`src/rtl/edulent_pkg.sv`:
```
// Shared types for the EDULENT datapath: transfer commands, SP strobe decode and memory FSM states.
package edulent_pkg;

  typedef enum logic [3:0] {
    CMD_NOP    = 4'h0,
    CMD_MA_PC  = 4'h1,
    CMD_MEM_RD = 4'h2,
    CMD_IR_MD  = 4'h3,
    CMD_MA_MD  = 4'h4,
    CMD_A_MD   = 4'h5,
    CMD_MA_AP  = 4'h6,
    CMD_MA_SP  = 4'h7,
    CMD_MD_A   = 4'h8,
    CMD_MEM_WR = 4'h9,
    CMD_A_R    = 4'hA,
    CMD_PC_MD  = 4'hB,
    CMD_A_IN   = 4'hC,
    CMD_OUT_A  = 4'hD,
    CMD_PC_AP  = 4'hE,
    CMD_MD_PC  = 4'hF
  } transfer_cmd_t;

  typedef enum logic [1:0] {
    SP_HOLD = 2'b00,
    SP_INC  = 2'b01,
    SP_DEC  = 2'b10
  } sp_op_t;

  typedef enum logic [1:0] {
    MEM_IDLE    = 2'd0,
    MEM_RD_WAIT = 2'd1,
    MEM_WR_WAIT = 2'd2
  } mem_state_t;

  // Both strobes at once is contradictory and is treated as hold.
  function automatic sp_op_t decode_sp_op(input logic [1:0] strobe);
    case (strobe)
      2'b01:   return SP_INC;
      2'b10:   return SP_DEC;
      default: return SP_HOLD;
    endcase
  endfunction

endpackage

```
`src/rtl/edulent_mem_if.sv`:
```
// Req/ack memory handshake for the EDULENT datapath; request fields are held stable until ack.
module edulent_mem_if
  import edulent_pkg::*;
#(
  parameter int DATA_W = 8,
  parameter int ADDR_W = 8
) (
  input  logic              i_clk,
  input  logic              i_rstn,
  input  logic              i_start_rd,
  input  logic              i_start_wr,
  input  logic [ADDR_W-1:0] i_addr,
  input  logic [DATA_W-1:0] i_wdata,
  output logic              o_busy,
  output logic              o_rd_load,
  output logic [DATA_W-1:0] o_rd_data,
  output logic              o_mem_req,
  output logic              o_mem_we,
  output logic [ADDR_W-1:0] o_mem_addr,
  output logic [DATA_W-1:0] o_mem_wdata,
  input  logic              i_mem_ack,
  input  logic [DATA_W-1:0] i_mem_rdata
);

  mem_state_t state;

  always_ff @(posedge i_clk or negedge i_rstn) begin
    if (!i_rstn) begin
      state       <= MEM_IDLE;
      o_mem_req   <= 1'b0;
      o_mem_we    <= 1'b0;
      o_mem_addr  <= '0;
      o_mem_wdata <= '0;
    end else begin
      case (state)
        MEM_IDLE: begin
          if (i_start_rd) begin
            state      <= MEM_RD_WAIT;
            o_mem_req  <= 1'b1;
            o_mem_we   <= 1'b0;
            o_mem_addr <= i_addr;
          end else if (i_start_wr) begin
            state       <= MEM_WR_WAIT;
            o_mem_req   <= 1'b1;
            o_mem_we    <= 1'b1;
            o_mem_addr  <= i_addr;
            o_mem_wdata <= i_wdata;
          end
        end
        MEM_RD_WAIT, MEM_WR_WAIT: begin
          if (i_mem_ack) begin
            state     <= MEM_IDLE;
            o_mem_req <= 1'b0;
            o_mem_we  <= 1'b0;
          end
        end
        default: begin
          state     <= MEM_IDLE;
          o_mem_req <= 1'b0;
          o_mem_we  <= 1'b0;
        end
      endcase
    end
  end

  // An ack seen in IDLE never reaches MD because the load strobe is qualified by RD_WAIT.
  assign o_busy    = (state != MEM_IDLE);
  assign o_rd_load = (state == MEM_RD_WAIT) && i_mem_ack;
  assign o_rd_data = i_mem_rdata;

endmodule

```
`src/rtl/edulent_datapath.sv`:
```
// EDULENT register-transfer datapath: one transfer command per cycle plus PC/SP strobes.
// Define EDULENT_SP_BOUNDS_EN to add a sticky o_sp_fault and make SP saturate at its limits.
module edulent_datapath
  import edulent_pkg::*;
#(
  parameter int                DATA_W  = 8,
  parameter int                ADDR_W  = 8,
  parameter logic [ADDR_W-1:0] SP_INIT = {ADDR_W{1'b1}},
  parameter logic [ADDR_W-1:0] PC_INIT = '0
) (
  input  logic              i_clk,
  input  logic              i_rstn,
  input  logic [3:0]        i_transfer_cmd,
  input  logic              i_sel_ap,
  input  logic              i_inc_pc,
  input  logic [1:0]        i_inc_dec_sp,
  input  logic [DATA_W-1:0] i_alu_result,
  input  logic [DATA_W-1:0] i_in_data,
  output logic [DATA_W-1:0] o_ir,
  output logic [DATA_W-1:0] o_a,
  output logic [DATA_W-1:0] o_md,
  output logic [DATA_W-1:0] o_out_data,
  output logic              o_out_valid,
  output logic              o_busy,
  output logic              o_mem_req,
  output logic              o_mem_we,
  output logic [ADDR_W-1:0] o_mem_addr,
  output logic [DATA_W-1:0] o_mem_wdata,
  input  logic              i_mem_ack,
  input  logic [DATA_W-1:0] i_mem_rdata
`ifdef EDULENT_SP_BOUNDS_EN
  ,
  output logic              o_sp_fault
`endif
);

  localparam logic [ADDR_W-1:0] ADDR_ONE = ADDR_W'(1);

  logic [ADDR_W-1:0] ma, pc, sp, sp_next;
  logic [DATA_W-1:0] md, ir, a, ap, out_data, rd_data;
  logic              out_valid, busy, rd_load, inc_pc;
  transfer_cmd_t     cmd;
  sp_op_t            sp_op;

  function automatic logic [ADDR_W-1:0] to_addr(input logic [DATA_W-1:0] d);
    logic [ADDR_W+DATA_W-1:0] w;
    w = {{ADDR_W{1'b0}}, d};
    return w[ADDR_W-1:0];
  endfunction

  function automatic logic [DATA_W-1:0] to_data(input logic [ADDR_W-1:0] ad);
    logic [ADDR_W+DATA_W-1:0] w;
    w = {{DATA_W{1'b0}}, ad};
    return w[DATA_W-1:0];
  endfunction

  // While an access is pending the control unit's requests are squashed to no-ops.
  assign cmd    = busy ? CMD_NOP : transfer_cmd_t'(i_transfer_cmd);
  assign inc_pc = i_inc_pc & ~busy;
  assign sp_op  = busy ? SP_HOLD : decode_sp_op(i_inc_dec_sp);

`ifdef EDULENT_SP_BOUNDS_EN
  logic sp_fault, sp_fault_set;
`endif

  always_comb begin
    sp_next = sp;
    case (sp_op)
      SP_INC:  sp_next = sp + ADDR_ONE;
      SP_DEC:  sp_next = sp - ADDR_ONE;
      default: sp_next = sp;
    endcase
`ifdef EDULENT_SP_BOUNDS_EN
    sp_fault_set = ((sp_op == SP_INC) && (sp == '1)) || ((sp_op == SP_DEC) && (sp == '0));
    if (sp_fault_set) sp_next = sp;
`endif
  end

  // Later assignments win, so a PC load in the case statement overrides the increment.
  always_ff @(posedge i_clk or negedge i_rstn) begin
    if (!i_rstn) begin
      ma        <= '0;
      md        <= '0;
      ir        <= '0;
      a         <= '0;
      ap        <= '0;
      out_data  <= '0;
      out_valid <= 1'b0;
      pc        <= PC_INIT;
      sp        <= SP_INIT;
    end else begin
      out_valid <= 1'b0;
      sp        <= sp_next;
      if (rd_load) md <= rd_data;
      if (inc_pc) pc <= pc + ADDR_ONE;
      case (cmd)
        CMD_MA_PC: ma <= pc;
        CMD_IR_MD: ir <= md;
        CMD_MA_MD: ma <= to_addr(md);
        CMD_A_MD:  if (i_sel_ap) ap <= md; else a <= md;
        CMD_MA_AP: ma <= to_addr(ap);
        CMD_MA_SP: ma <= sp;
        CMD_MD_A:  md <= i_sel_ap ? ap : a;
        CMD_A_R:   if (i_sel_ap) ap <= i_alu_result; else a <= i_alu_result;
        CMD_PC_MD: pc <= to_addr(md);
        CMD_A_IN:  a <= i_in_data;
        CMD_OUT_A: begin
          out_data  <= a;
          out_valid <= 1'b1;
        end
        CMD_PC_AP: pc <= to_addr(ap);
        CMD_MD_PC: md <= to_data(pc);
        default: ;
      endcase
    end
  end

`ifdef EDULENT_SP_BOUNDS_EN
  always_ff @(posedge i_clk or negedge i_rstn) begin
    if (!i_rstn) sp_fault <= 1'b0;
    else if (sp_fault_set) sp_fault <= 1'b1;
  end

  assign o_sp_fault = sp_fault;
`endif

  edulent_mem_if #(
    .DATA_W(DATA_W),
    .ADDR_W(ADDR_W)
  ) u_mem_if (
    .i_clk       (i_clk),
    .i_rstn      (i_rstn),
    .i_start_rd  (cmd == CMD_MEM_RD),
    .i_start_wr  (cmd == CMD_MEM_WR),
    .i_addr      (ma),
    .i_wdata     (md),
    .o_busy      (busy),
    .o_rd_load   (rd_load),
    .o_rd_data   (rd_data),
    .o_mem_req   (o_mem_req),
    .o_mem_we    (o_mem_we),
    .o_mem_addr  (o_mem_addr),
    .o_mem_wdata (o_mem_wdata),
    .i_mem_ack   (i_mem_ack),
    .i_mem_rdata (i_mem_rdata)
  );

  assign o_ir        = ir;
  assign o_a         = a;
  assign o_md        = md;
  assign o_out_data  = out_data;
  assign o_out_valid = out_valid;
  assign o_busy      = busy;

endmodule

```
`config.mk`:
```
export PLATFORM = asap7
export DESIGN_NAME = edulent_datapath
export DESIGN_NICKNAME = d
export VERILOG_FILES = /design/src/rtl/edulent_pkg.sv /design/src/rtl/edulent_mem_if.sv /design/src/rtl/edulent_datapath.sv
export SDC_FILE = /design/constraint.sdc
export NUM_CORES = 1
export LEC_CHECK = 0
export ABC_AREA = 1
export ABC_CLOCK_PERIOD_IN_PS = 557
export CORE_UTILIZATION = 50
export CORNER = WC
export CTS_CLUSTER_DIAMETER = 10
export DETAILED_ROUTE_END_ITERATION = 8
export DONT_BUFFER_PORTS = 1
export GPL_ROUTABILITY_DRIVEN = 0
export PLACE_DENSITY = 0.66
export SETUP_SLACK_MARGIN = 20.0
export SYNTH_ARGS = -nofsm -noshare
export SYNTH_HDL_FRONTEND = slang
export SYNTH_SLANG_ARGS = --single-unit
```
`constraint.sdc`:
```
# times in ps, capacitances in fF
create_clock -name i_clk -period 557 [get_ports i_clk]
set_clock_uncertainty 5 [all_clocks]
set_input_delay 83.55 -clock i_clk [delete_from_list [all_inputs] [get_ports i_clk]]
set_output_delay 83.55 -clock i_clk [all_outputs]
set_load 3 [all_outputs]
```
# Word level (Yosys, flattened, before mapping)
# Cells that the tools add are included.
[totals]
ff_bits = 85
word_cells = 92
input_bits = 35
out_inout_bits = 52
[classes]
addsub = 3
bitwise_logic = 3
n_reduce_logical = 16
eq_ne = 27
mux = 29
[ops]
columns = ["op", "count"]
rows = [
  ["$mux 8", 9],
  ["$pmux 8 s2", 4],
  ["$eq 4x4->1 const B", 8],
  ["$pmux 8 s4", 1],
  ["$pmux 8 s3", 1],
  ["$add 8x1->8 const B", 2],
  ["$eq 4x3->1 const B", 4],
  ["$ne 2x2->1 const B", 5],
  ["$reduce_and 3->1", 3],
  ["$reduce_bool 3->1", 3],
  ["$eq 4x2->1 const B", 2],
  ["$mux 2", 4],
  ["$pmux 2 s2", 2],
  ["$reduce_bool 2->1", 4],
  ["$sub 8x1->8 const B", 1],
  ["$eq 2x1->1 const B", 3],
  ["$eq 2x2->1 const B", 3],
  ["$mux 1", 5],
  ["$eq 4x1->1 const B", 1],
  ["$mux 4", 1],
  ["$pmux 1 s2", 2],
  ["$reduce_and 2->1", 2],
  ["$reduce_bool 4->1", 1],
  ["$ne 3x1->1 const B", 1],
  ["5 further kinds", 6],
]

# Depth between registers and ports, before layout
# Gate-level depths: netlist (run 1).
[logic_depth]
depth_word = 6
depth_mapped = 10

# Cells and area by module
# A second synthesis (run 1) with hierarchy kept.
[unflattened]
hier_cells = 597
area_unflattened_um2 = 78.951
[by_module_without_submodules]
columns = ["mod", "cells_each", "seq_area_each_um2", "instances", "area_each_um2"]
rows = [
  ["edulent_datapath", 485, 24.640, 1, 63.802],
  ["edulent_mem_if", 112, 7.203, 1, 15.149],
]

# Worst setup path after synthesis (run 1)
# Ideal clock, no wire load.
[synth_timing]
path_kind = "reg-to-reg"
from = "reg u_mem_if.state[0]"
to = "reg sp[6]"
arrival_time_ps = 453.2
slack_ps = 62.2
stages_incl_launch_ff = 11
setup_ps = 36.6
n_path_buf = 1
t_required_ps = 515.4
cell_sequence = "DFFASRHQNx1 -> AND2x4 -> BUFx12f -> NAND2x2 -> INVx2 -> FAx1 -> NOR3x1 -> AOI21x1 -> OAI21x1 -> AND2x2 -> OAI21x1"
[synth_via]
elab_chain_len = 4
[synth_lines]
columns = ["item", "line", "rtl"]
rows = [
  ["start: declaration", "edulent_mem_if.sv:25", "mem_state_t state;"],
  ["start signal: assignment", "edulent_mem_if.sv:29", "state <= MEM_IDLE;"],
  ["start signal: assignment", "edulent_mem_if.sv:38", "state <= MEM_RD_WAIT;"],
  ["start signal: assignment", "edulent_mem_if.sv:43", "state <= MEM_WR_WAIT;"],
  ["$reduce_bool 2->1 (*)", "edulent_mem_if.sv:67", "assign o_busy = (state != MEM_IDLE);"],
  ["$mux 2 (*)", "edulent_datapath.sv:60", "assign sp_op = busy ? SP_HOLD : decode_sp_op(i_inc_dec_sp);"],
  ["$eq 2x2->1 or $eq 2x1->1 (tied branches)", "edulent_datapath.sv:68", "case (sp_op)"],
  ["$pmux 8 s2 or $reduce_bool 2->1 (tied branches)", "--", ""],
  ["end signal: assignment", "edulent_datapath.sv:93", "sp <= sp_next;"],
  ["end: declaration", "edulent_datapath.sv:39", "logic [ADDR_W-1:0] ma, pc, sp, sp_next;"],
]
# Every way passes the cells marked *; elsewhere a longest branch is shown, timed or not.
# A chain may end at the register's enable or synchronous reset.

# Worst setup path after layout (run 1)
[layout_timing]
from = "reg u_mem_if.state[0]"
to = "reg md[0] (netlist: o_md[0])"
[layout_via]
elab_chain_len = 4
[layout_lines]
columns = ["item", "line", "rtl"]
rows = [
  ["$reduce_bool 2->1 (*)", "edulent_mem_if.sv:67", ""],
  ["net o_busy", "edulent_datapath.sv:24", "output logic o_busy,"],
  ["$mux 4 (*)", "edulent_datapath.sv:58", "assign cmd = busy ? CMD_NOP : transfer_cmd_t'(i_transfer_cmd);"],
  ["$eq 4x4->1", "edulent_datapath.sv:96", "case (cmd)"],
  ["$pmux 8 s2 or $reduce_bool 3->1 (tied branches)", "--", ""],
  ["end signal: assignment", "edulent_datapath.sv:94", "if (rd_load) md <= rd_data;"],
  ["end signal: assignment", "edulent_datapath.sv:103", "CMD_MD_A: md <= i_sel_ap ? ap : a;"],
  ["end signal: assignment", "edulent_datapath.sv:112", "CMD_MD_PC: md <= to_data(pc);"],
  ["end: declaration", "edulent_datapath.sv:40", "logic [DATA_W-1:0] md, ir, a, ap, out_data, rd_data;"],
]
# The timed path passes the listed nets; every way through them passes the cells marked *.

==> results of run 1 <==
-- per-stage QoR --
stage / util (%) / cells
detailed placement: 54.4 / 730
global route: 56.2 / 760
global placement: 54.4 / 730
floorplan: - / 650
CTS: 56.0 / 755
finish: 56.2 / 760
-- cells in the final DEF, fill, tap and decap left out, types with 6 or more instances in the layout --
cell type,instances
BUFx2,22
DFFASRHQNx1,84
BUFx4,9
NAND2x1,40
NAND2x2,7
AO21x1,82
AND2x2,14
OAI22x1,10
AND3x1,25
OA21x2,12
OAI21x1,39
NOR2x1,56
AO22x1,11
AOI21x1,23
AOI22x1,6
TIEHIx1,84
INVx1,94
-- where the power goes --
part | leakage, nW | switching (mW) | total (mW) | internal (mW)
sequential | 187 | 0.0501 | 0.271 | 0.221
combinational | 531 | 0.238 | 0.378 | 0.139
clock | 27.7 | 0.0506 | 0.0855 | 0.0348
total | 746 | 0.339 | 0.735 | 0.395
-- critical path: cells and delay by family (launching register included) --
| family | cells | cell delay (ps) |
|---|---|---|
| compound gates | 2 | 76 |
| buf+inv | 1 | 48 |
| flops | 1 | 98 |
| simple gates | 5 | 240 |
-- how the worst min path moves through the flow --
stage	startpoint	to	slack (ps)	depth (start not counted)
floorplan	i_rstn	sp[0]	36	0
global placement	i_rstn	sp[0]	50	0
detailed placement	i_rstn	sp[0]	52	0
CTS	i_in_data[6]	o_a[6]	1	3
global route	i_in_data[5]	o_a[5]	0.6	3
finish	i_in_data[5]	o_a[5]	3	3
-- logic make-up after synthesis --
logic type,Yosys count,synth area share (%)
adder cells (fa/ha/maj),1,0.267
flip-flops,84,41.6
buffers and inverters,119,8.65
AO/OA/AOI/OAI,191,27.1
AND/OR/NAND/NOR,165,21.1
other,1,0.0571
XOR/XNOR,6,1.26
-- final cells by class --
| type | count | area, um2 | share of cell area [%] |
|---|---|---|---|
| Multi-Input combinational cell | 363 | 38.1 | 45.2 |
| Sequential cell | 84 | 31.8 | 37.9 |
| Inverter | 101 | 4.55 | 5.41 |
| Tie cell | 84 | 3.67 | 4.37 |
| Tap cell | 90 | 2.62 | 3.12 |
| Timing Repair Buffer | 22 | 1.72 | 2.05 |
| Clock buffer | 12 | 1.27 | 1.51 |
| Clock inverter | 4 | 0.394 | 0.468 |
-- layer usage --
| metal | GRT usage (%) | part of all wire (%) | up-vias |
|---|---|---|---|
| M1 | - | - | 1967 |
| M2 | 23.3 | 36 | 3008 |
| M3 | 19.3 | 47 | 349 |
| M4 | 3.43 | 11 | 82 |
| M5 | 4.66 | 5.5 | 0 |
| M6 | 0 | 0 | 0 |
| M7 | 0 | 0 | - |
-- sequential cells by signal, indices dropped and copies added (netlist names) --
name                  cells
u_mem_if.state            2
u_mem_if.o_mem_wdata      8
o_ir                      8
u_mem_if.o_mem_addr       8
pc                        8
o_out_valid               1
sp                        8
u_mem_if.o_mem_req        1
ap                        8
o_out_data                8
o_md                      8
ma                        8
o_a                       8
-- timing repair --
item,CTS,global route
hold buffers,9,5
hold endpoints to repair,92,19
setup endpoints to repair,0,0
==> summary.txt, run 1 <==
Placed design
  – Placed cell areas: 81.3 um2
  – Port buffer count: 0
  – DP Worst Slack: 57.1 ps
  – Dpl hpwl: 1.31 mm

Synthesis
  – Ys flop type: DFFASRHQNx1
  – Yosys warning count: 1
  – Share of the synthesized area in the top cell type: 41.6%
  – Unique cell type count in the Yosys netlist: 36
  – Netlist Area Pre-Place: 76.6 um2
  – Most common cell in the synthesized netlist: INVx1
  – Mean post-synth cell area: 0.135 um2
  – Commonest cells in the netlist: INVx1, DFFASRHQNx1, AO21x1
  – Cells after Synth: 567
  – Top cells by area, synth: DFFASRHQNx1, AO21x1, NOR2x1
  – Top cell type by total area after synthesis: DFFASRHQNx1
  – Seq/Total Area, Yosys: 41.6%
  – #FFs+latches synth: 84
  – Synth async-reset ratio: 100%

Floorplan
  – Initial Util: 51.2%
  – # IOs: 87
  – Die Ht: 14.4 um
  – Site Rows: 45
  – Core Region: 150 um2
  – Die area: 207 um2
  – Die X-Extent: 14.4 um

Worst setup path
  – Setup slack, reg-to-reg: 45 ps
  – Crit path max fanout: 16
  – R2R Path Start: u_mem_if.state[0]
  – Crit path launch: u_mem_if.state[0]
  – Worst endpoint required time: 612 ps
  – Crit end category: flip-flop
  – Startpoint types: flip-flop
  – WS Path Type: flip-flop to flip-flop
  – Worst path cell trace: BUFx2 -> NAND2x2 -> AO21x1 -> AND2x2 -> NOR2x2 -> AND2x4 -> NOR2x1 -> AOI22x1
  – CP endpoint: o_md[0]
  – Slowest stage cell, crit path: DFFASRHQNx1
  – Worst EP arrival: 566 ps
  – Crit-path max cell delay: 98 ps
  – Worst r2r path cells: 8
  – FF-to-FF End: o_md[0]

Route
  – Routed WL per cell: 2.25 um
  – First-pass iteration count of the detailed router: 4
  – 1st-iter DRT viols: 124
  – Routed Wire Length: 1.71 mm
  – Antenna-violating nets left: 0
  – Via Count: 5,406
  – Drt drc: 0
  – Wire length on M2: 618 um
  – M3 WL: 813 um
  – WL M4: 185 um
  – Drt via density: 7.11

Power
  – Final Power: 735 uW
  – Worst VDD drop: 2.07 mV
  – Pwr per Cell Area: 8730 nW/um2
  – Static Leakage: 746 nW

Clock tree
  – Worst-Skew Late Latency: 98 ps
  – Post-CTS setup repair buffer count: 0
  – Htree depth: 3
  – CTS tree: done
  – Clock Pin Slew Worst Setup and Hold Paths: 45 ps
  – CTS max path bufs: 2
  – CTS sink cnt: 84
  – CTS buffer count: 9
  – Root buffer cell: BUFx4

GRT
  – GRT Overall Usage: 10.3%
  – First-pass GRT wire length: 2.66 mm
  – Grt ovf: 0
  – Largest net degree at the start of global routing: 85
  – Number of global-route vias before repair: 4,865

Finish
  – Ant diodes: 0
  – Post-Layout Inst Area: 84.1 um2
  – P&R area growth vs syn: 9.88%
  – Layout cell share with drive strength beyond 1: 14.6%
  – Layout net count: 701
  – Fill count: 849

Timing
  – Least-Margin Pin Slew: 295 ps
  – Crit path setup slack, layout: 45.2 ps
  – Final setup TNS: 0 ps
  – Fin crit period: 512 ps
  – Slew Limit Fails: 0
  – RSZ-0062 raised after global routing: no
  – Final Hold Vio Count: 0
  – Endpoints failing setup: 0
  – Hold_ws: 3.08 ps
  – Final worst path period share: 91.9%
  – Rel. slew slack: 7.85%
  – Peak Freq: 1950 MHz

Outcome
  – Outcome: finished clean

Worst hold path
  – Min-Delay Path Class: input port to flip-flop

Run
  – MaxCap Viol Count: 0
Power figures use the tool's default switching activity.
==> inputs of run 2 (changes only) <==
--- a/config.mk
+++ b/config.mk
@@ -5,8 +5,6 @@
 export SDC_FILE = /design/constraint.sdc
 export NUM_CORES = 1
 export LEC_CHECK = 0
-export ABC_AREA = 1
-export ABC_CLOCK_PERIOD_IN_PS = 557
 export CORE_UTILIZATION = 50
 export CORNER = WC
 export CTS_CLUSTER_DIAMETER = 10
==> run 2 against run 1 <==
Effect of this change: combinational power fell by 42%; worst setup slack got worse by 8.4 ps; critical path depth rose by 1; sequential share of layout area rose by 2.0 points; fmax fell by 1.6%; count of clock-buffer cells in the layout fell by 1; critical path type unchanged; largest cell class unchanged; largest power group is now sequential cells; highest routed layer unchanged.
==> summary.txt, run 2 <==
Worst setup path
  – Worst endpoint required time: 613 ps
  – Worst EP arrival: 576 ps
  – FF-to-FF End: sp[6]
  – Worst r2r path cells: 9
  – Crit path launch: u_mem_if.state[1]
  – Crit-path max cell delay: 96 ps
  – CP endpoint: sp[6]
  – Crit end category: flip-flop
  – Crit. path cell count: 9
  – Setup slack, reg-to-reg: 37 ps
  – Worst path cell trace: AND2x4 -> INVx4 -> OR3x2 -> INVx3 -> FAx1 -> OR4x1 -> NOR3x1 -> OA21x2 -> XNOR2x1
  – Crit path max fanout: 10
  – R2R Path Start: u_mem_if.state[1]
  – Buf/Inv on CP: 2
  – Startpoint types: flip-flop
  – WS Path Type: flip-flop to flip-flop
  – Family with the most delay on the worst path: simple AND/OR/NAND/NOR gates
  – Slowest stage cell, crit path: DFFASRHQNx1

Timing
  – Final Hold Vio Count: 0
  – Peak Freq: 1920 MHz
  – Fin crit period: 520 ps
  – Least-Margin Pin Slew: 228 ps
  – Rel. slew slack: 28.7%
  – RSZ-0062 raised after global routing: no
  – Slew Limit Fails: 0
  – Final setup TNS: 0 ps
  – Endpoints failing setup: 0
  – Final worst path period share: 93.4%

Route
  – Routed Wire Length: 1.65 mm
  – Routed WL per cell: 2.37 um
  – First-pass iteration count of the detailed router: 4
  – Antenna-violating nets left: 0
  – 1st-iter DRT viols: 196
  – Via Count: 5,254
  – Drt via density: 7.54
  – Drt drc: 0

Power
  – Power share of the clock group: 14.2%
  – Worst VDD drop: 1.67 mV
  – P_sw: 228 uW
  – Sw Share: 39.4%
  – Internal: 350 uW
  – Final Power: 580 uW
  – Sequential Power Share: 48.3%
  – Logic pwr share: 37.5%
  – Pwr per Cell Area: 7250 nW/um2
  – Static Leakage: 722 nW

Clock tree
  – Htree depth: 3
  – CTS sink cnt: 84
  – Clock Pin Slew Worst Setup and Hold Paths: 36 ps
  – CTS tree: done
  – Worst-Skew Late Latency: 96 ps
  – Root buffer cell: BUFx4
  – CTS max path bufs: 2
  – CTS buffer count: 9

Synthesis
  – Top cells by area, synth: DFFASRHQNx1, OA21x2, NAND2x1
  – Top cell type by total area after synthesis: DFFASRHQNx1
  – Ys flop type: DFFASRHQNx1
  – Share of the synthesized area in the top cell type: 43.3%
  – Unique cell type count in the Yosys netlist: 42
  – Commonest cells in the netlist: DFFASRHQNx1, INVx1, NAND2x1, OA21x2, AO21x1
  – Mean post-synth cell area: 0.140 um2
  – Yosys warning count: 1
  – Synth async-reset ratio: 100%
  – Cells after Synth: 526
  – Netlist Area Pre-Place: 73.6 um2
  – #FFs+latches synth: 84
  – Most common cell in the synthesized netlist: DFFASRHQNx1
  – Seq/Total Area, Yosys: 43.3%

Finish
  – Most frequent cells in the layout: DFFASRHQNx1, TIEHIx1, INVx1
  – Layout net count: 640
  – P&R area growth vs syn: 8.64%
  – Layout cell share with drive strength beyond 1: 25.5%
  – Final std cells w/o fill: 697
  – Ant diodes: 0

Outcome
  – Outcome: finished clean

Floorplan
  – Core Region: 144 um2
  – # IOs: 87
  – Site Rows: 44
  – Die X-Extent: 14.1 um
  – Die Ht: 14.1 um
  – Initial Util: 51.2%
  – Die area: 200 um2

GRT
  – Number of global-route vias before repair: 4,550
  – Largest net degree at the start of global routing: 85
  – First-pass GRT wire length: 2.52 mm
  – GRT Overall Usage: 10.3%
  – Grt ovf: 0

Worst hold path
  – Min-Delay Path Class: input port to flip-flop
  – Hold depth: 3

Placed design
  – Placed Cells: 676
  – Dpl hpwl: 1.24 mm
  – Port buffer count: 0

Run
  – MaxCap Viol Count: 0
## run 2: changes by cell type in the layout (fill, tap and decap cells not counted), sizes merged, moves of 12 or more
cell	before	now
NOR2	59	7
OAI21	39	5
INV	105	81
AOI21	23	10
OA21	12	59
AND3	30	11
AO21	82	51
OR3	5	18
NAND2	47	59
## run 2: power groups by stage
stage,Clock [mW],Combinational (mW),Sequential [mW]
2_1_floorplan,0,0.206,0.261
3_5_place_dp,0,0.213,0.283
5_1_grt,0.0874,0.229,0.283
6_report,0.0822,0.218,0.280
4_1_cts,0.0832,0.217,0.279
3_3_place_gp,0,0.211,0.283
## run 2: cells by family after synthesis
logic type | count (synthesis) | share of synthesized area, %
AOI/OAI and AO/OA | 184 | 28.4
and+or+nand+nor | 139 | 17.3
buffers and inverters | 105 | 8.08
DFF | 84 | 43.3
xor gates and xnor gates | 11 | 2.42
adders and majority gates | 2 | 0.456
other | 1 | 0.0594
## run 2: area by class of cell
cell class | instances | area [um2]
clock inverters | 5 | 0.437
multi-input cells | 336 | 35.8
inverters | 76 | 3.43
tie cells | 84 | 3.67
repair buffers | 13 | 1.06
flip-flops and latches | 84 | 31.8
clock buffers | 11 | 1.17
well taps | 88 | 2.57
fillers | 784 | 63.7
## run 2: worst min-delay path, delay by kind of cell
kind / cells / cell delay, ps
AOI/OAI and AO/OA: 1 / 21
buffers and inverters: 2 / 32
## run 2: worst min-delay path by stage
stage | end | from | slack, ps
detailed placement | sp[7] | i_rstn | 49
global route | u_mem_if.state[0] | i_transfer_cmd[2] | 3
global placement | sp[7] | i_rstn | 48
floorplan | sp[0] | i_rstn | 36
CTS | u_mem_if.o_mem_addr[4] | i_rstn | 0.7
finish | u_mem_if.state[0] | i_transfer_cmd[2] | 11
## run 2: layer usage
| metal | track usage (%) | wire length, um | up-vias |
|---|---|---|---|
| M7 | 0 | 0 | - |
| M6 | 0 | 0 | 0 |
| M3 | 18.7 | 752 | 402 |
| M5 | 3.27 | 62 | 0 |
| M4 | 4.05 | 222 | 53 |
| M1 | - | - | 1874 |
| M2 | 24.8 | 616 | 2925 |
## run 2: what timing repair did
action                                  4_1_cts  5_1_grt
hold endpoints to repair                     85       10
endpoints found under the setup margin        0        1
hold buffers                                  3        1
setup buffers                                 0        1
## run 2: stage by stage
step	worst slack (ps)	cell area [um2]	util (%)	hold slack, ps
3_5_place_dp	41.8	77.9	54.2	49.1
3_3_place_gp	53.1	77.9	54.2	47.5
4_1_cts	37.4	79.8	55.5	0.685
5_1_grt	22.5	80.0	55.7	2.65
2_1_floorplan	37.0	77.2	-	35.7
6_report	36.8	80.0	55.7	11.1
==> inputs of run 3 (changes only) <==
--- a/config.mk
+++ b/config.mk
@@ -12,6 +12,7 @@
 export DONT_BUFFER_PORTS = 1
 export GPL_ROUTABILITY_DRIVEN = 0
 export PLACE_DENSITY = 0.66
+export RECOVER_POWER = 100
 export SETUP_SLACK_MARGIN = 20.0
 export SYNTH_ARGS = -nofsm -noshare
 export SYNTH_HDL_FRONTEND = slang
==> run 3 against run 2 <==
Effect of this change: the run now ends with slew limit unresolved; fmax decreased by 0.89%; count of clock-buffer cells in the layout unchanged; die area unchanged; via count about the same; final area decreased by 0.16%; combinational power about the same; largest power group unchanged; highest routed layer unchanged.
==> summary.txt, run 3 (synthesized netlist as in run 2, its figures left out) <==
Outcome
  – Outcome: finished, violations left
  – Violated checks: slew limit

GRT
  – Grt ovf: 0
  – Largest net degree at the start of global routing: 85
  – First-pass GRT wire length: 2.52 mm
  – GRT Overall Usage: 10.3%
  – Number of global-route vias before repair: 4,550

Run
  – MaxCap Viol Count: 0

Finish
  – Layout cell share with drive strength beyond 1: 25.3%
  – Area taken by multi-input logic gates: 35.8 um2
  – P&R area growth vs syn: 8.46%
  – Layout net count: 640
  – Register area: 31.8 um2
  – Ant diodes: 0
  – Fill count: 785
  – Most frequent cells in the layout: DFFASRHQNx1, TIEHIx1, INVx1

Floorplan
  – Die X-Extent: 14.1 um
  – Core Region: 144 um2
  – Initial Util: 51.2%
  – # IOs: 87
  – Die Ht: 14.1 um
  – Die area: 200 um2
  – Site Rows: 44

Timing
  – Final Hold Vio Count: 0
  – Final worst path period share: 94.2%
  – Endpoints failing setup: 0
  – Fin crit period: 525 ps
  – Rel. slew slack: -89.9%
  – Peak Freq: 1910 MHz
  – Slew Limit Fails: 85
  – Least-Margin Pin Slew: 608 ps
  – Crit path setup slack, layout: 32.1 ps
  – Final setup TNS: 0 ps
  – RSZ-0062 raised after global routing: no

Worst setup path
  – Crit end category: flip-flop
  – Worst r2r path cells: 9
  – Crit path max fanout: 10
  – WS Path Type: flip-flop to flip-flop
  – Worst EP arrival: 581 ps
  – Startpoint types: flip-flop
  – Worst endpoint required time: 613 ps

Clock tree
  – Clock Pin Slew Worst Setup and Hold Paths: 36 ps
  – CTS tree: done
  – CTS max path bufs: 2
  – Worst-Skew Late Latency: 96 ps
  – CTS sink cnt: 84
  – Root buffer cell: BUFx4
  – CTS buffer count: 9
  – Htree depth: 3

Worst hold path
  – Min-Delay Path Class: input port to flip-flop
  – Hold depth: 3

Route
  – WL M4: 223 um
  – Routed WL per cell: 2.37 um
  – Drt drc: 0
  – Via Count: 5,255
  – Antenna-violating nets left: 0
  – First-pass iteration count of the detailed router: 4
  – M3 WL: 750 um
  – Routed Wire Length: 1.65 mm
  – Drt via density: 7.54
  – 1st-iter DRT viols: 195
  – Wire length on M2: 615 um

Power
  – Pwr per Cell Area: 7260 nW/um2
  – Worst VDD drop: 1.67 mV
  – Static Leakage: 719 nW

Placed design
  – DP Worst Slack: 41.8 ps
  – Port buffer count: 0
  – Dpl hpwl: 1.24 mm
## run 3: cell types whose count changed in the layout (fill, tap and decap cells not counted)
cell,delta
BUFx2,+2
BUFx3,-1
BUFx8,-1
OR3x1,+1
OR3x2,-1
## run 3: path summary, 6_finish.rpt
check,start,end,slack [ps]
setup / recovery,u_mem_if.state[1],sp[6],32
hold / removal,i_transfer_cmd[2],u_mem_if.state[0],11
setup reg to reg,u_mem_if.state[1],sp[6],32
hold reg to reg,ma[3],u_mem_if.o_mem_addr[3],88
max in group asynchronous,i_rstn,sp[0],151
min in group asynchronous,i_rstn,u_mem_if.o_mem_addr[2],128
## run 3: through the flow
stage               std cells  power (mW)  hold slack [ps]  area (um2)  util [%]
finish                    697       0.580             11.1        79.8      55.6
global route              697       0.600             2.65        79.8      55.6
CTS                       695       0.580            0.685        79.8      55.5
detailed placement        676       0.496             49.1        77.9      54.2
global placement          676       0.494             47.5        77.9      54.2
floorplan                 609       0.467             35.7        77.2         -
## run 3: timing repair
action                                  in CTS  in global routing
hold buffers                                 3                  1
endpoints found under the hold margin       85                 10
endpoints found under the setup margin       0                  1
setup buffers                                0                  1
## run 3: layer usage
| layer | track usage (%) | up-vias | share of wire, % |
|---|---|---|---|
| M5 | 3.27 | 0 | 3.8 |
| M2 | 24.8 | 2923 | 37 |
| M6 | 0 | 0 | 0 |
| M7 | 0 | - | 0 |
| M3 | 18.7 | 405 | 45 |
| M4 | 4.05 | 53 | 13 |
| M1 | - | 1874 | - |
## run 3: power by group
part           switching, mW  internal [mW]  leakage (nW)
clock                 0.0496         0.0326          26.2
combinational          0.115          0.102           474
sequential            0.0642          0.216           219
total                  0.228          0.351           719
## run 3: worst max-delay path: stages, from the launching register on
cell and delay, ps:
DFFASRHQNx1 96, AND2x4 49, INVx4 19, OR3x1 66, INVx3 30, FAx1 49, OR4x1 79, NOR3x1 25
OA21x2 42, XNOR2x1 31
## run 3: cell type report
class | instances | area share (%)
clock buffers | 11 | 1.46
clock inverters | 5 | 0.548
inverters | 76 | 4.29
multi-input cells | 336 | 44.8
flip-flops and latches | 84 | 39.9
well taps | 88 | 3.21
tie cells | 84 | 4.60
repair buffers | 13 | 1.19
